### src/rtl/const_pkg.sv
// Shared single-bit flag constants so flag assignments read as intent, not literals.
package const_pkg;
  localparam logic TRUE  = 1'b1;
  localparam logic FALSE = 1'b0;
  localparam logic VAL   = 1'b1;
  localparam logic INV   = 1'b0;
endpackage

### src/rtl/thor2022_bus_pkg.sv
// Thor2022 external-bus shared types; monitors decode arbiter state with arb_state_t.
package thor2022_bus_pkg;
  typedef enum logic [1:0] {
    IDLE = 2'd0,
    BUSY = 2'd1,
    REL  = 2'd2
  } arb_state_t;
endpackage

### src/rtl/thor2022_rr_sel.sv
// Combinational round-robin pick: first set req bit at index >= pointer, wrapping.
module thor2022_rr_sel
  import const_pkg::*;
#(
  parameter  int NREQ = 4,
  localparam int IW   = $clog2(NREQ)
) (
  input  logic [NREQ-1:0] req,
  input  logic [IW-1:0]   pointer,
  output logic [NREQ-1:0] sel,
  output logic [IW-1:0]   index,
  output logic            any
);

  // Walk from farthest to nearest so the bit closest to pointer wins.
  always_comb begin
    int          j;
    logic [IW-1:0] jj;
    sel   = '0;
    index = '0;
    any   = |req;
    for (int k = NREQ-1; k >= 0; k--) begin
      j = int'(pointer) + k;
      if (j >= NREQ) j = j - NREQ;
      jj = IW'(j);
      if (req[jj]) begin
        sel     = '0;
        sel[jj] = VAL;
        index   = jj;
      end
    end
  end

endmodule

### src/rtl/thor2022_bus_arbiter.sv
// Round-robin owner arbitration for the single Thor2022 external bus port,
// with lock hold, error/ack release, abandon detection and busy timeout.
module thor2022_bus_arbiter
  import const_pkg::*;
  import thor2022_bus_pkg::*;
#(
  parameter  int NREQ     = 4,
  parameter  int TMO_BITS = 10,
  localparam int IW       = $clog2(NREQ)
) (
  input  logic            clk_i,
  input  logic            rst_i,
  input  logic [NREQ-1:0] req_i,
  input  logic [NREQ-1:0] lock_i,
  input  logic            ack_i,
  input  logic            err_i,
  output logic [NREQ-1:0] gnt_o,
  output logic [IW-1:0]   gnt_num_o,
  output logic            gnt_vld_o,
  output logic            tmo_o
);

  arb_state_t          state_q, state_d;
  logic [NREQ-1:0]     gnt_q, gnt_d;
  logic [IW-1:0]       num_q, num_d;
  logic [IW-1:0]       ptr_q, ptr_d;
  logic [TMO_BITS-1:0] cnt_q, cnt_d;
  logic                tmo_q, tmo_d;

  logic [NREQ-1:0] pick_sel;
  logic [IW-1:0]   pick_idx;
  logic            pick_any;
  logic            rel;

  thor2022_rr_sel #(.NREQ(NREQ)) u_rr_sel (
    .req     (req_i),
    .pointer (ptr_q),
    .sel     (pick_sel),
    .index   (pick_idx),
    .any     (pick_any)
  );

  always_ff @(posedge clk_i) begin
    if (rst_i) begin
      state_q <= IDLE;
      gnt_q   <= '0;
      num_q   <= '0;
      ptr_q   <= '0;
      cnt_q   <= '0;
      tmo_q   <= FALSE;
    end else begin
      state_q <= state_d;
      gnt_q   <= gnt_d;
      num_q   <= num_d;
      ptr_q   <= ptr_d;
      cnt_q   <= cnt_d;
      tmo_q   <= tmo_d;
    end
  end

  always_comb begin
    state_d = state_q;
    gnt_d   = gnt_q;
    num_d   = num_q;
    ptr_d   = ptr_q;
    cnt_d   = cnt_q;
    tmo_d   = FALSE;
    rel     = FALSE;
    case (state_q)
      IDLE: if (pick_any) begin
        gnt_d   = pick_sel;
        num_d   = pick_idx;
        cnt_d   = '0;
        state_d = BUSY;
      end
      BUSY: begin
        // Error and timeout override lock; completion beats a same-cycle timeout.
        if (err_i)                                  rel = TRUE;
        else if (ack_i && lock_i[num_q])            cnt_d = '0;
        else if (ack_i)                             rel = TRUE;
        else if (!req_i[num_q] && !lock_i[num_q])   rel = TRUE;
        else if (cnt_q == '1) begin
          rel   = TRUE;
          tmo_d = TRUE;
        end else                                    cnt_d = cnt_q + 1'b1;
        if (rel) begin
          gnt_d   = '0;
          ptr_d   = (num_q == IW'(NREQ-1)) ? '0 : num_q + 1'b1;
          state_d = REL;
        end
      end
      REL:     state_d = IDLE;
      default: state_d = IDLE;
    endcase
  end

  assign gnt_o     = gnt_q;
  assign gnt_num_o = num_q;
  assign gnt_vld_o = |gnt_q;
  assign tmo_o     = tmo_q;

endmodule

### config.mk
export PLATFORM = ihp-sg13g2
export DESIGN_NAME = thor2022_bus_arbiter
export DESIGN_NICKNAME = d
export VERILOG_FILES = /design/src/rtl/const_pkg.sv /design/src/rtl/thor2022_bus_pkg.sv /design/src/rtl/thor2022_rr_sel.sv /design/src/rtl/thor2022_bus_arbiter.sv
export SDC_FILE = /design/constraint.sdc
export NUM_CORES = 1
export LEC_CHECK = 0
export BUFFER_PORTS_ARGS = -buffer_cell sg13g2_buf_2
export CAP_MARGIN = 20
export CELL_PAD_IN_SITES_DETAIL_PLACEMENT = 1
export CELL_PAD_IN_SITES_GLOBAL_PLACEMENT = 1
export CORE_ASPECT_RATIO = 1.75
export CORE_MARGIN = 30
export CORE_UTILIZATION = 35
export DETAILED_ROUTE_END_ITERATION = 8
export PLACE_DENSITY_LB_ADDON = 0.08
export SYNTH_ARGS = -nofsm -noshare
export SYNTH_HDL_FRONTEND = slang
export SYNTH_HIERARCHICAL = 1
export SYNTH_SLANG_ARGS = --single-unit
### constraint.sdc
create_clock -name clk_i -period 1.23 [get_ports clk_i]
set_input_delay 0.123 -clock clk_i [delete_from_list [all_inputs] [get_ports clk_i]]
set_output_delay 0.123 -clock clk_i [all_outputs]
set_load 0.05 [all_outputs]
# Yosys cells after proc, flatten, opt, wreduce, memory -nomap -nowiden
# Cells that the tools add are included.
dict set report word_totals {
  reg_bits 21
  in_bits 12
  output_inout_bits 8
  elab_cells 108
}
dict set report classes {
  add_sub_neg 9
  magnitude_cmp 13
  eq_ne 9
  mux 52
  bitwise_logic 1
  reduce_logical 18
}
# operator n
set op_table {}
lappend op_table {{$mux 10} 6}
lappend op_table {{$mux 4} 6}
lappend op_table {{$mux 2} 11}
lappend op_table {{$pmux 10 s2} 1}
lappend op_table {{$mux 1} 16}
lappend op_table {{$lt 2x3->1 const B} 5}
lappend op_table {{$bmux 1 s2} 6}
lappend op_table {{$add 10x1->10 const B} 1}
lappend op_table {{$eq 10x10->1 const B} 1}
lappend op_table {{$ge 3x3->1 const B} 3}
lappend op_table {{$ne 3x3->1 const B} 3}
lappend op_table {{$demux 1 s2} 4}
lappend op_table {{$ge 2x1->1 const B} 4}
lappend op_table {{$pmux 4 s2} 1}
lappend op_table {{$reduce_or 4->1} 2}
lappend op_table {{$sub 2x1->2 const B} 4}
lappend op_table {{$add 2x2->3 const B} 2}
lappend op_table {{$logic_and 1x1->1} 6}
lappend op_table {{$ne 2x2->1 const B} 3}
lappend op_table {{$reduce_and 2->1} 3}
lappend op_table {{$reduce_and 6->1} 1}
lappend op_table {{$reduce_or 6->1} 1}
lappend op_table {{$pmux 2 s2} 1}
lappend op_table {{$add 2x1->3 const B} 1}
lappend op_table {{9 further kinds} 10}

# Longest topological paths before layout
# Gate-level depths: netlist (run 1).
dict set report logic_depth {
  word_depth 13
  depth_mapped 8
  ltp_nobuf 7
}

# By module
# The synthesis (run 1) kept the hierarchy.
# mod instances cells_per_inst area_each_um2 seq_area_each_um2
set modules_own_cells {}
lappend modules_own_cells {thor2022_bus_arbiter 1 142 2190.0 1028.8}
lappend modules_own_cells {thor2022_rr_sel 1 35 313.9 0.0}

# Worst setup path before layout (run 1)
# No wires, ideal clock.
dict set report synth_timing {
  path_type {reg2reg}
  from {register num_q[0] (netlist: gnt_num_o[0])}
  to {register cnt_q[3]}
  setup_time_ns 0.117
  arrival_time_ns 1.304
  required_time_ns 1.113
  path_slack_ns -0.191
  stages_incl_launch_ff 8
  n_path_buf 1
  synth_period_minus_slack_ns 1.421
  path_cell_list {dfrbpq_1 -> buf_8 -> mux4_1 -> and2_2 -> or3_2 -> or3_1 -> or3_1 -> nand2_1}
}
dict set report synth_between {
  elab_chain_len 6
  elab_cells_between_ends 15
  cone_classes {3 x eq/ne; 7 x mux; 5 x reduce/logical}
}
# item line
set synth_rtl {}
lappend synth_rtl {{from (decl)} thor2022_bus_arbiter.sv:25} ;# logic [IW-1:0] num_q, num_d;
lappend synth_rtl {{from (signal assigned)} thor2022_bus_arbiter.sv:54} ;# num_q <= num_d;
lappend synth_rtl {{$bmux 1 s2 (on tied branches)} {thor2022_bus_arbiter.sv:81, thor2022_bus_arbiter.sv:79}}
lappend synth_rtl {{$mux 1 (on tied branches)} {thor2022_bus_arbiter.sv:81, thor2022_bus_arbiter.sv:79}}
lappend synth_rtl {{$logic_not 1->1 / $logic_and 1x1->1 (equally long branches)} {thor2022_bus_arbiter.sv:81, thor2022_bus_arbiter.sv:79}}
lappend synth_rtl {{$logic_and 1x1->1 / $mux 10 (equally long branches)} {thor2022_bus_arbiter.sv:81, thor2022_bus_arbiter.sv:79}}
lappend synth_rtl {{$ne 3x3->1 (no source line) / $mux 10 (equally long branches)} n/a}
lappend synth_rtl {{$reduce_and 6->1 (no source line) / $pmux 10 s2 (equally long branches)} n/a}
lappend synth_rtl {{to (signal assigned)} thor2022_bus_arbiter.sv:56} ;# cnt_q <= cnt_d;
lappend synth_rtl {{to (decl)} thor2022_bus_arbiter.sv:27} ;# logic [TMO_BITS-1:0] cnt_q, cnt_d;
# Parallel ways exist; a longest one is shown, timed or not. The select of a mux whose other input is x is not followed.
# A chain may end at the register's enable or synchronous reset.

# Worst setup path in the final report (run 1)
dict set report layout_timing {
  from {register num_q[0] (netlist: gnt_num_o[0])}
  to {register cnt_q[9]}
}
# Same word-level chain as after synthesis.

==> flow_summary.yaml, run 1 <==
clocking:
  cts_max_level: 2
  insertion_delay_ns: 0.20
  cts_sinks: 21
  clock_path_buffers: 2
  ctsHoldBuffers: 0
  cts_tree: "built"
  clockRootBuffer: "buf_4"
  cts_inserted_buffers: 5
  path_clk_slew_ns: 0.05
setup_path:
  critical_path_depth: 7
  r2r-end: "cnt_q[9]"
  rr_worst_depth: 7
  worstPathRequired_ns: 1.29
  path_buf_inv: 2
  cp.arrival_ns: 1.35
  startpoint: "gnt_num_o[0]"
  crit_chain: "mux4_1, and2_2, buf_2, a221oi_1, buf_4, o21ai_1, o21ai_1"
  path_max_fanout: 8
  end_kind: "flip-flop"
  crit_type: "flip-flop to flip-flop"
  cpMaxStageDelayCell: "mux4_1"
  worstSetupStartpointType: "flip-flop"
  max_stage_delay_ns: 0.23
  crit_family: "compound AO/OA/AOI/OAI gates"
  critPathCapture: "cnt_q[9]"
  cp_common_cell: "o21ai_1"
  regToRegSetupSlack_ns: -0.06
  reg2reg_from: "gnt_num_o[0]"
layout:
  n_antenna_cell: 0
  nNetsFinal: 278
  stdcell_area_um2: 3230
  postLayoutCoreUtil_pct: 46.6
  finalNonFillerCells: 267
  layout_commonest_cell: "buf_1"
  drive_gt1_share_pct: 18.4
  syn_to_final_growth_pct: 29.1
  layout_common_cells: "42 x buf_1, 26 x buf_2, 22 x o21ai_1"
drt:
  post_drt_wl_per_cell_um: 24.4
  route.detailed.drc: 0
  ant_nets: 0
  vias: 1506
  wl_um: 6520
  drt_iter0_markers: 94
  drtPass1Iterations: 4
  via_per_inst: 5.64
sta:
  clock-skew-final_ns: 0.00916
  drv_fanout: 0
  maxSlewHeadroom_pct: 88.4
  rsz0062_at_grt: "yes"
  hold_violations: 0
  slew_violations: 0
  setup_tns_ns: -0.346
  finalSetupViolCount: 14
  post-route-period-util_pct: 105
  min_period_ns: 1.29
  timing.fmax_mhz: 776
  tightestPinTransition_ns: 0.291
  fin_ws_ns: -0.0581
grt:
  grt_pass1_vias: 1533
  antenna_found_initial: 0
  grt_first_pass_wirelength_um: 10200
  grt_use_total_pct: 4.29
  grt.overflow.total: 0
  grt_start_max_net_pins: 9
synthesis:
  synth.distinct_cells: 34
  syn_area_per_cell_um2: 14.1
  synth_seq_area_share_pct: 41.1
  yosys.area.top_type: "dfrbpq_1"
  synth.area.top_cells: "dfrbpq_1 41%, o21ai_1 8.0%, a21oi_1 6.9%"
  synth_area_um2: 2500
  synth_top_cell_area_share_pct: 41.1
  syn_inst: 177
  synth_flop_cell: "dfrbpq_1"
  yosysWarnings: 4
  synth.ff_latch_count: 21
placed_design:
  gp_congestion: 0.506
  post-dp-hpwl_um: 5090
  post-place-cells: 237
  postPlaceCellArea_um2: 2940
  io_buffers: 19
die:
  taps: 0
  die-area_um2: 21300
  dieWidth_um: 124
  die_h_um: 172
  ios: 20
  initial_core_util_pct: 36.1
  core_area_um2: 6950
  rows: 29
status:
  violations: "negative setup slack"
  outcome: "finished with violations"
power_and_ir_drop:
  pwr_density_cell_nw_per_um2: 512
  fin_total_pwr_mw: 1.66
  p_leak_nw: 217
  vdd_drop_max_v: 0.00630
hold_path:
  worstHoldPathType: "primary input to flip-flop"
  holdPathStages: 2
run:
  maxCapViolCount: 0
==> area by class of cell <==
class	instances	area [um2]
Clock inverter	3	16.3
Multi-Input combinational cell	138	1340
Timing Repair Buffer	69	555
Clock buffer	5	72.6
Sequential cell	21	1040
Fill cell	527	3710
Inverter	10	56.2
Tie cell	21	152
==> cell families (layout without fill, tap and decap cells) <==
group | count (synthesis) | in the layout | synth area share, %
multiplexers | 1 | 1 | 1.52
other | 1 | 21 | 0.290
AO/OA/AOI/OAI | 47 | 47 | 18.1
XOR/XNOR | 1 | 1 | 0.580
buffers and inverters | 17 | 87 | 5.94
flip-flops | 21 | 21 | 41.1
AND/OR/NAND/NOR | 89 | 89 | 32.5
==> power by group <==
group / switching, mW / total [mW] / internal (mW)
Combinational: 0.203 / 0.337 / 0.134
Clock: 0.178 / 0.336 / 0.158
Sequential: 0.0204 / 0.984 / 0.963
Total: 0.401 / 1.66 / 1.26
==> worst min-delay path by stage <==
stage | end | startpoint | slack [ns]
after floorplan | cnt_q[9] | cnt_q[9] | 0.27
after global placement | cnt_q[9] | cnt_q[9] | 0.30
after detailed placement | cnt_q[9] | cnt_q[9] | 0.31
after CTS | ptr_q[1] | rst_i | 0.12
after global routing | gnt_num_o[1] | rst_i | 0.12
final | gnt_num_o[1] | rst_i | 0.12
==> sequential cells by signal (all words and copies together) (netlist names) <==
signal     cells
cnt_q         10
gnt_o          4
gnt_num_o      2
ptr_q          2
state_q        2
tmo_o          1
==> per-stage QoR <==
stage | setup WS [ns] | hold slack (ns)
global placement | -0.0360 | 0.298
CTS | -0.0521 | 0.118
floorplan | -0.0897 | 0.272
global route | -0.142 | 0.123
finish | -0.0581 | 0.123
detailed placement | -0.0764 | 0.313
==> timing repair <==
| item | CTS | global route |
|---|---|---|
| gates resized for setup | 6 | 6 |
| endpoints found under the setup margin | 14 | 18 |
| endpoints found under the hold margin | 0 | 0 |
| pin swaps | 17 | 11 |
| cloned | 0 | 0 |
| setup buffers | 20 | 7 |
==> worst register-to-register path, stage delays in order (launching register included) <==
cell      delay, ns
dfrbpq_2       0.22
mux4_1         0.23
and2_2         0.10
buf_2          0.09
a221oi_1       0.20
buf_4          0.18
o21ai_1        0.09
o21ai_1        0.05
==> layer usage <==
layer | track usage, % | wire (um)
Metal5 | 0 | 0
Metal4 | 0.201 | 398
Metal3 | 4.73 | 2020
Metal2 | 13.5 | 4100
==> cell usage after synthesis, types with 4 or more instances <==
cell      count
a21oi_1      19
a221oi_1      4
dfrbpq_1     21
inv_1         9
nand2_1      20
nand2b_1      6
nand3_1      13
nor2_1       17
nor2b_1       5
nor3_1        5
o21ai_1      22
(Power assumes the default switching activity.)
==> run 2: changes to the inputs <==
- ABC_AREA: not set -> 1
==> flow_summary.yaml, run 2 <==
hold_path:
  worstHoldPathType: "primary input to flip-flop"
layout:
  drive_gt1_share_pct: 26.0
  multi_input_area_um2: 1630
  n_antenna_cell: 0
  syn_to_final_growth_pct: 33.4
  largest_reg_flops: 10
  finalNonFillerCells: 339
  regArea_um2: 1040
  layout_common_cells: "53 x buf_1, 49 x nand2_1, 27 x nand3_1"
  stdcell_area_um2: 3860
  layout_commonest_cell: "buf_1"
  regMostFlops: "cnt_q"
  fillers: 644
  nNetsFinal: 350
  postLayoutCoreUtil_pct: 48.3
status:
  outcome: "finished with violations"
  violations: "negative setup slack"
placed_design:
  postPlaceCellArea_um2: 3590
  post-place-cells: 321
  dpl_worst_slack_ns: -0.131
  gp_congestion: 0.473
  io_buffers: 19
  post-dp-hpwl_um: 5810
setup_path:
  worstSetupStartpointType: "flip-flop"
  crit_type: "flip-flop to flip-flop"
  cp.arrival_ns: 1.36
  end_kind: "flip-flop"
  path_max_fanout: 8
  worstPathRequired_ns: 1.30
die:
  ios: 20
  taps: 0
  core_area_um2: 7990
  dieWidth_um: 129
  rows: 31
  die-area_um2: 23200
  die_h_um: 180
  initial_core_util_pct: 36.2
sta:
  tightestPinTransition_ns: 0.147
  maxSlewHeadroom_pct: 94.1
  hold_violations: 0
  timing.fmax_mhz: 774
  setup_tns_ns: -0.423
  slew_violations: 0
  post-route-period-util_pct: 105
  rsz0062_at_grt: "yes"
  hold_ws_ns: 0.106
  fin_ws_ns: -0.0614
  min_period_ns: 1.29
  finalSetupViolCount: 14
  clock-skew-final_ns: 0.00509
  drv_fanout: 0
drt:
  routed-wl-metal3_um: 1850
  ant_nets: 0
  wl_um: 7000
  drtPass1Iterations: 4
  via_per_inst: 4.93
  vias: 1671
  post_drt_wl_per_cell_um: 20.7
  drt_iter0_markers: 85
  route.detailed.drc: 0
  dr_wl_metal4_um: 88
  drt-metal2-wl_um: 5060
synthesis:
  synth.ff_latch_count: 21
  synth_area_um2: 2890
  synth_most_common_cell: "nand2_1"
  synth.distinct_cells: 25
  syn_inst: 233
  synth_top_cell_area_share_pct: 35.6
  yosysWarnings: 4
  synth_flop_cell: "dfrbpq_1"
  synth.area.top_cells: "dfrbpq_1 36%, nand2_1 14%, nand3_1 8.5%"
  yosys.area.top_type: "dfrbpq_1"
  synth_seq_area_share_pct: 35.6
  synthTopCellsByCount: "54 x nand2_1, 27 x nand3_1, 26 x nor2_1, 23 x a21oi_1"
  syn_area_per_cell_um2: 12.4
grt:
  grt_start_max_net_pins: 9
  grt.overflow.total: 0
  grt_pass1_vias: 1689
  grt_first_pass_wirelength_um: 11000
  antenna_found_initial: 0
  grt_use_total_pct: 4.28
clocking:
  cts_tree: "built"
  cts_max_level: 2
  clockRootBuffer: "buf_4"
  clock_path_buffers: 2
  cts_inserted_buffers: 5
  cts_sinks: 21
  ctsHoldBuffers: 0
  insertion_delay_ns: 0.19
  path_clk_slew_ns: 0.04
power_and_ir_drop:
  vdd_drop_max_v: 0.00809
  pwr_density_cell_nw_per_um2: 521
  p_leak_nw: 233
  fin_total_pwr_mw: 2.01
run:
  maxCapViolCount: 0
==> run 2: report_power, final <==
group / internal, mW / switching [mW] / total [mW]
Clock: 0.157 / 0.165 / 0.323
Sequential: 0.989 / 0.0261 / 1.01
Combinational: 0.276 / 0.396 / 0.672
Total: 1.42 / 0.588 / 2.01
==> run 2: cells by family after synthesis <==
logic type             count (synthesis)  share of synthesized area, %
flip-flops                            21                          35.6
other                                  1                         0.251
XOR/XNOR                               2                          1.00
buffers and inverters                 31                          9.85
AO/OA/AOI/OAI                         32                          10.1
AND/OR/NAND/NOR                      146                          43.2
==> run 2: worst paths after layout <==
kind	endpoint	from	cells past startpoint	slack, ns
min reg2reg	cnt_q[6]	cnt_q[6]	2	0.32
min	gnt_o[2]	rst_i	2	0.11
max reg2reg	cnt_q[4]	cnt_q[2]	12	-0.06
max	cnt_q[4]	cnt_q[2]	12	-0.06
==> run 2: layer usage <==
| metal | part of all wire (%) | track usage, % | up-vias |
|---|---|---|---|
| Metal2 | 72 | 13.4 | 691 |
| Metal3 | 26 | 4.50 | 16 |
| Metal5 | 0 | 0 | - |
| Metal4 | 1.3 | 0.0775 | 0 |
| Metal1 | - | - | 964 |
==> run 2: critical path, cell delays in order (launching register included) <==
cell	delay, ns
dfrbpq_1	0.20
inv_2	0.04
nor3_2	0.10
nand3_1	0.11
nor3_2	0.10
nand3_1	0.12
nand2_2	0.05
nand2_2	0.05
nand3_1	0.07
buf_2	0.10
buf_8	0.08
nand3_1	0.09
a21oi_2	0.07
==> run 2: final cells by class <==
class / count / area share (%)
Multi-Input combinational cell: 180 / 42.3
Inverter: 23 / 4.33
Clock inverter: 3 / 0.423
Timing Repair Buffer: 86 / 20.1
Clock buffer: 5 / 1.88
Sequential cell: 21 / 27.0
Tie cell: 21 / 3.95
==> run 2: timing repair <==
item                                    in CTS  in global routing
endpoints found under the hold margin        0                  0
resized for setup                            7                 20
pin swaps                                    2                 10
setup buffers                                6                  5
endpoints found under the setup margin      16                 19
==> run 3: changes to the inputs <==
- PLACE_DENSITY: not set -> 0.77
- PLACE_DENSITY_LB_ADDON: 0.08 -> not set
==> flow_summary.yaml, run 3 (same netlist as run 2, synthesis figures left out) <==
setup_path:
  crit_chain: "nand2_2, nor3_2, nand3_1, buf_1, buf_1, buf_1, buf_1, nor2_1, nor2_1, nor3_1, nand2_1, a21oi_1"
  rr_worst_depth: 12
  path_buf_inv: 4
  cpMaxStageDelayCell: "dfrbpq_2"
  end_kind: "flip-flop"
  crit_family: "simple AND/OR/NAND/NOR gates"
  crit_type: "flip-flop to flip-flop"
  reg2reg_from: "cnt_q[1]"
  path_max_fanout: 2
  regToRegSetupSlack_ns: -0.12
  cp_common_cell: "buf_1"
  worstPathRequired_ns: 1.29
  max_stage_delay_ns: 0.19
  worstSetupStartpointType: "flip-flop"
  cp.arrival_ns: 1.42
  r2r-end: "cnt_q[7]"
placed_design:
  io_buffers: 19
  post-dp-hpwl_um: 5810
  postPlaceCellArea_um2: 3560
  gp_congestion: 0.476
  post-place-cells: 315
power_and_ir_drop:
  pwr_density_cell_nw_per_um2: 515
  vdd_drop_max_v: 0.00757
  fin_total_pwr_mw: 1.99
  p_leak_nw: 232
die:
  initial_core_util_pct: 36.2
  taps: 0
  core_area_um2: 7990
  ios: 20
  die_h_um: 180
  rows: 31
  dieWidth_um: 129
  die-area_um2: 23200
run:
  maxCapViolCount: 0
drt:
  via_per_inst: 5.12
  drt_iter0_markers: 110
  ant_nets: 0
  post_drt_wl_per_cell_um: 21.1
  vias: 1765
  wl_um: 7290
  drtPass1Iterations: 4
  route.detailed.drc: 0
grt:
  busiest_layer: "Metal2"
  grt_start_max_net_pins: 9
  grt.overflow.total: 0
  grt_use_total_pct: 4.38
  use_metal4_pct: 0
  grt_first_pass_wirelength_um: 11400
  antenna_found_initial: 0
  grt_pass1_vias: 1734
  metal3_usage_pct: 4.35
  grt_use_metal2_pct: 14.1
clocking:
  cts_inserted_buffers: 5
  clockRootBuffer: "buf_4"
  cts_sinks: 21
  cts_max_level: 2
  path_clk_slew_ns: 0.05
  insertion_delay_ns: 0.19
  clock_path_buffers: 2
  cts_tree: "built"
sta:
  rsz0062_at_grt: "yes"
  maxSlewHeadroom_pct: 93.4
  hold_violations: 0
  post-route-period-util_pct: 110
  hold_ws_ns: 0.108
  clock-skew-final_ns: 0.00558
  tightestPinTransition_ns: 0.167
  timing.fmax_mhz: 740
  slew_violations: 0
  min_period_ns: 1.35
  finalSetupViolCount: 16
  fin_ws_ns: -0.122
  drv_fanout: 0
layout:
  largest_reg_flops: 10
  stdcell_area_um2: 3870
  drive_gt1_share_pct: 26.4
  layout_common_cells: "55 x buf_1, 47 x nand2_1, 31 x buf_2"
  syn_to_final_growth_pct: 33.9
  postLayoutCoreUtil_pct: 48.5
  finalNonFillerCells: 345
  regMostFlops: "cnt_q"
  nNetsFinal: 356
  layout_commonest_cell: "buf_1"
  n_antenna_cell: 0
hold_path:
  worstHoldPathType: "primary input to flip-flop"
  holdPathStages: 2
  hp-start: "rst_i"
  hold_end: "cnt_q[4]"
status:
  outcome: "finished with violations"
  violations: "negative setup slack"
## run 3: worst reg2reg max path, stage by stage (launching register included)
cell and delay (ns):
dfrbpq_2 0.19, nand2_2 0.06, nor3_2 0.09, nand3_1 0.15, buf_1 0.11, buf_1 0.07, buf_1 0.07, buf_1 0.08
nor2_1 0.09, nor2_1 0.05, nor3_1 0.10, nand2_1 0.09, a21oi_1 0.09
## run 3: worst max-delay path by stage
stage                 start        to  slack, ns  depth (start not counted)
2_1_floorplan      cnt_q[1]  cnt_q[0]      -0.07                         11
3_3_place_gp   gnt_num_o[0]  cnt_q[4]      -0.09                         13
3_5_place_dp   gnt_num_o[0]  cnt_q[5]      -0.11                         12
4_1_cts        gnt_num_o[0]  cnt_q[5]      -0.06                         13
5_1_grt            cnt_q[1]  cnt_q[7]      -0.27                         11
6_report           cnt_q[1]  cnt_q[7]      -0.12                         12
## run 3: layout make-up
class | instances | area (um2)
multi-input combinational | 180 | 1630
tie | 21 | 152
inverter | 23 | 161
timing repair buffer | 92 | 804
sequential | 21 | 1040
clock buffer | 5 | 72.6
fill | 642 | 4110
clock inverter | 3 | 16.3
## run 3: metal layers
| metal | vias to the layer above | wire (um) |
|---|---|---|
| Metal1 | 977 | - |
| Metal2 | 766 | 5210 |
| Metal3 | 22 | 1920 |
| Metal4 | 0 | 165 |
| Metal5 | - | 0 |
## run 3: through the flow
stage	setup slack, ns	setup TNS, ns
final	-0.122	-1.03
after global routing	-0.269	-3.43
after CTS	-0.0620	-0.412
after detailed placement	-0.106	-0.903
after global placement	-0.0854	-0.645
after floorplan	-0.0725	-0.625
## run 3: power by group
part | total, mW | switching, mW | internal (mW)
clock | 0.324 | 0.167 | 0.157
combinational | 0.659 | 0.396 | 0.262
sequential | 1.01 | 0.0227 | 0.989
## run 3: repair_timing
item,in CTS,in global routing
setup buffers,19,7
endpoints found under the hold margin,0,0
gates resized for setup,7,13
pin swaps,3,9
setup endpoints to repair,17,20
hold buffers,0,0
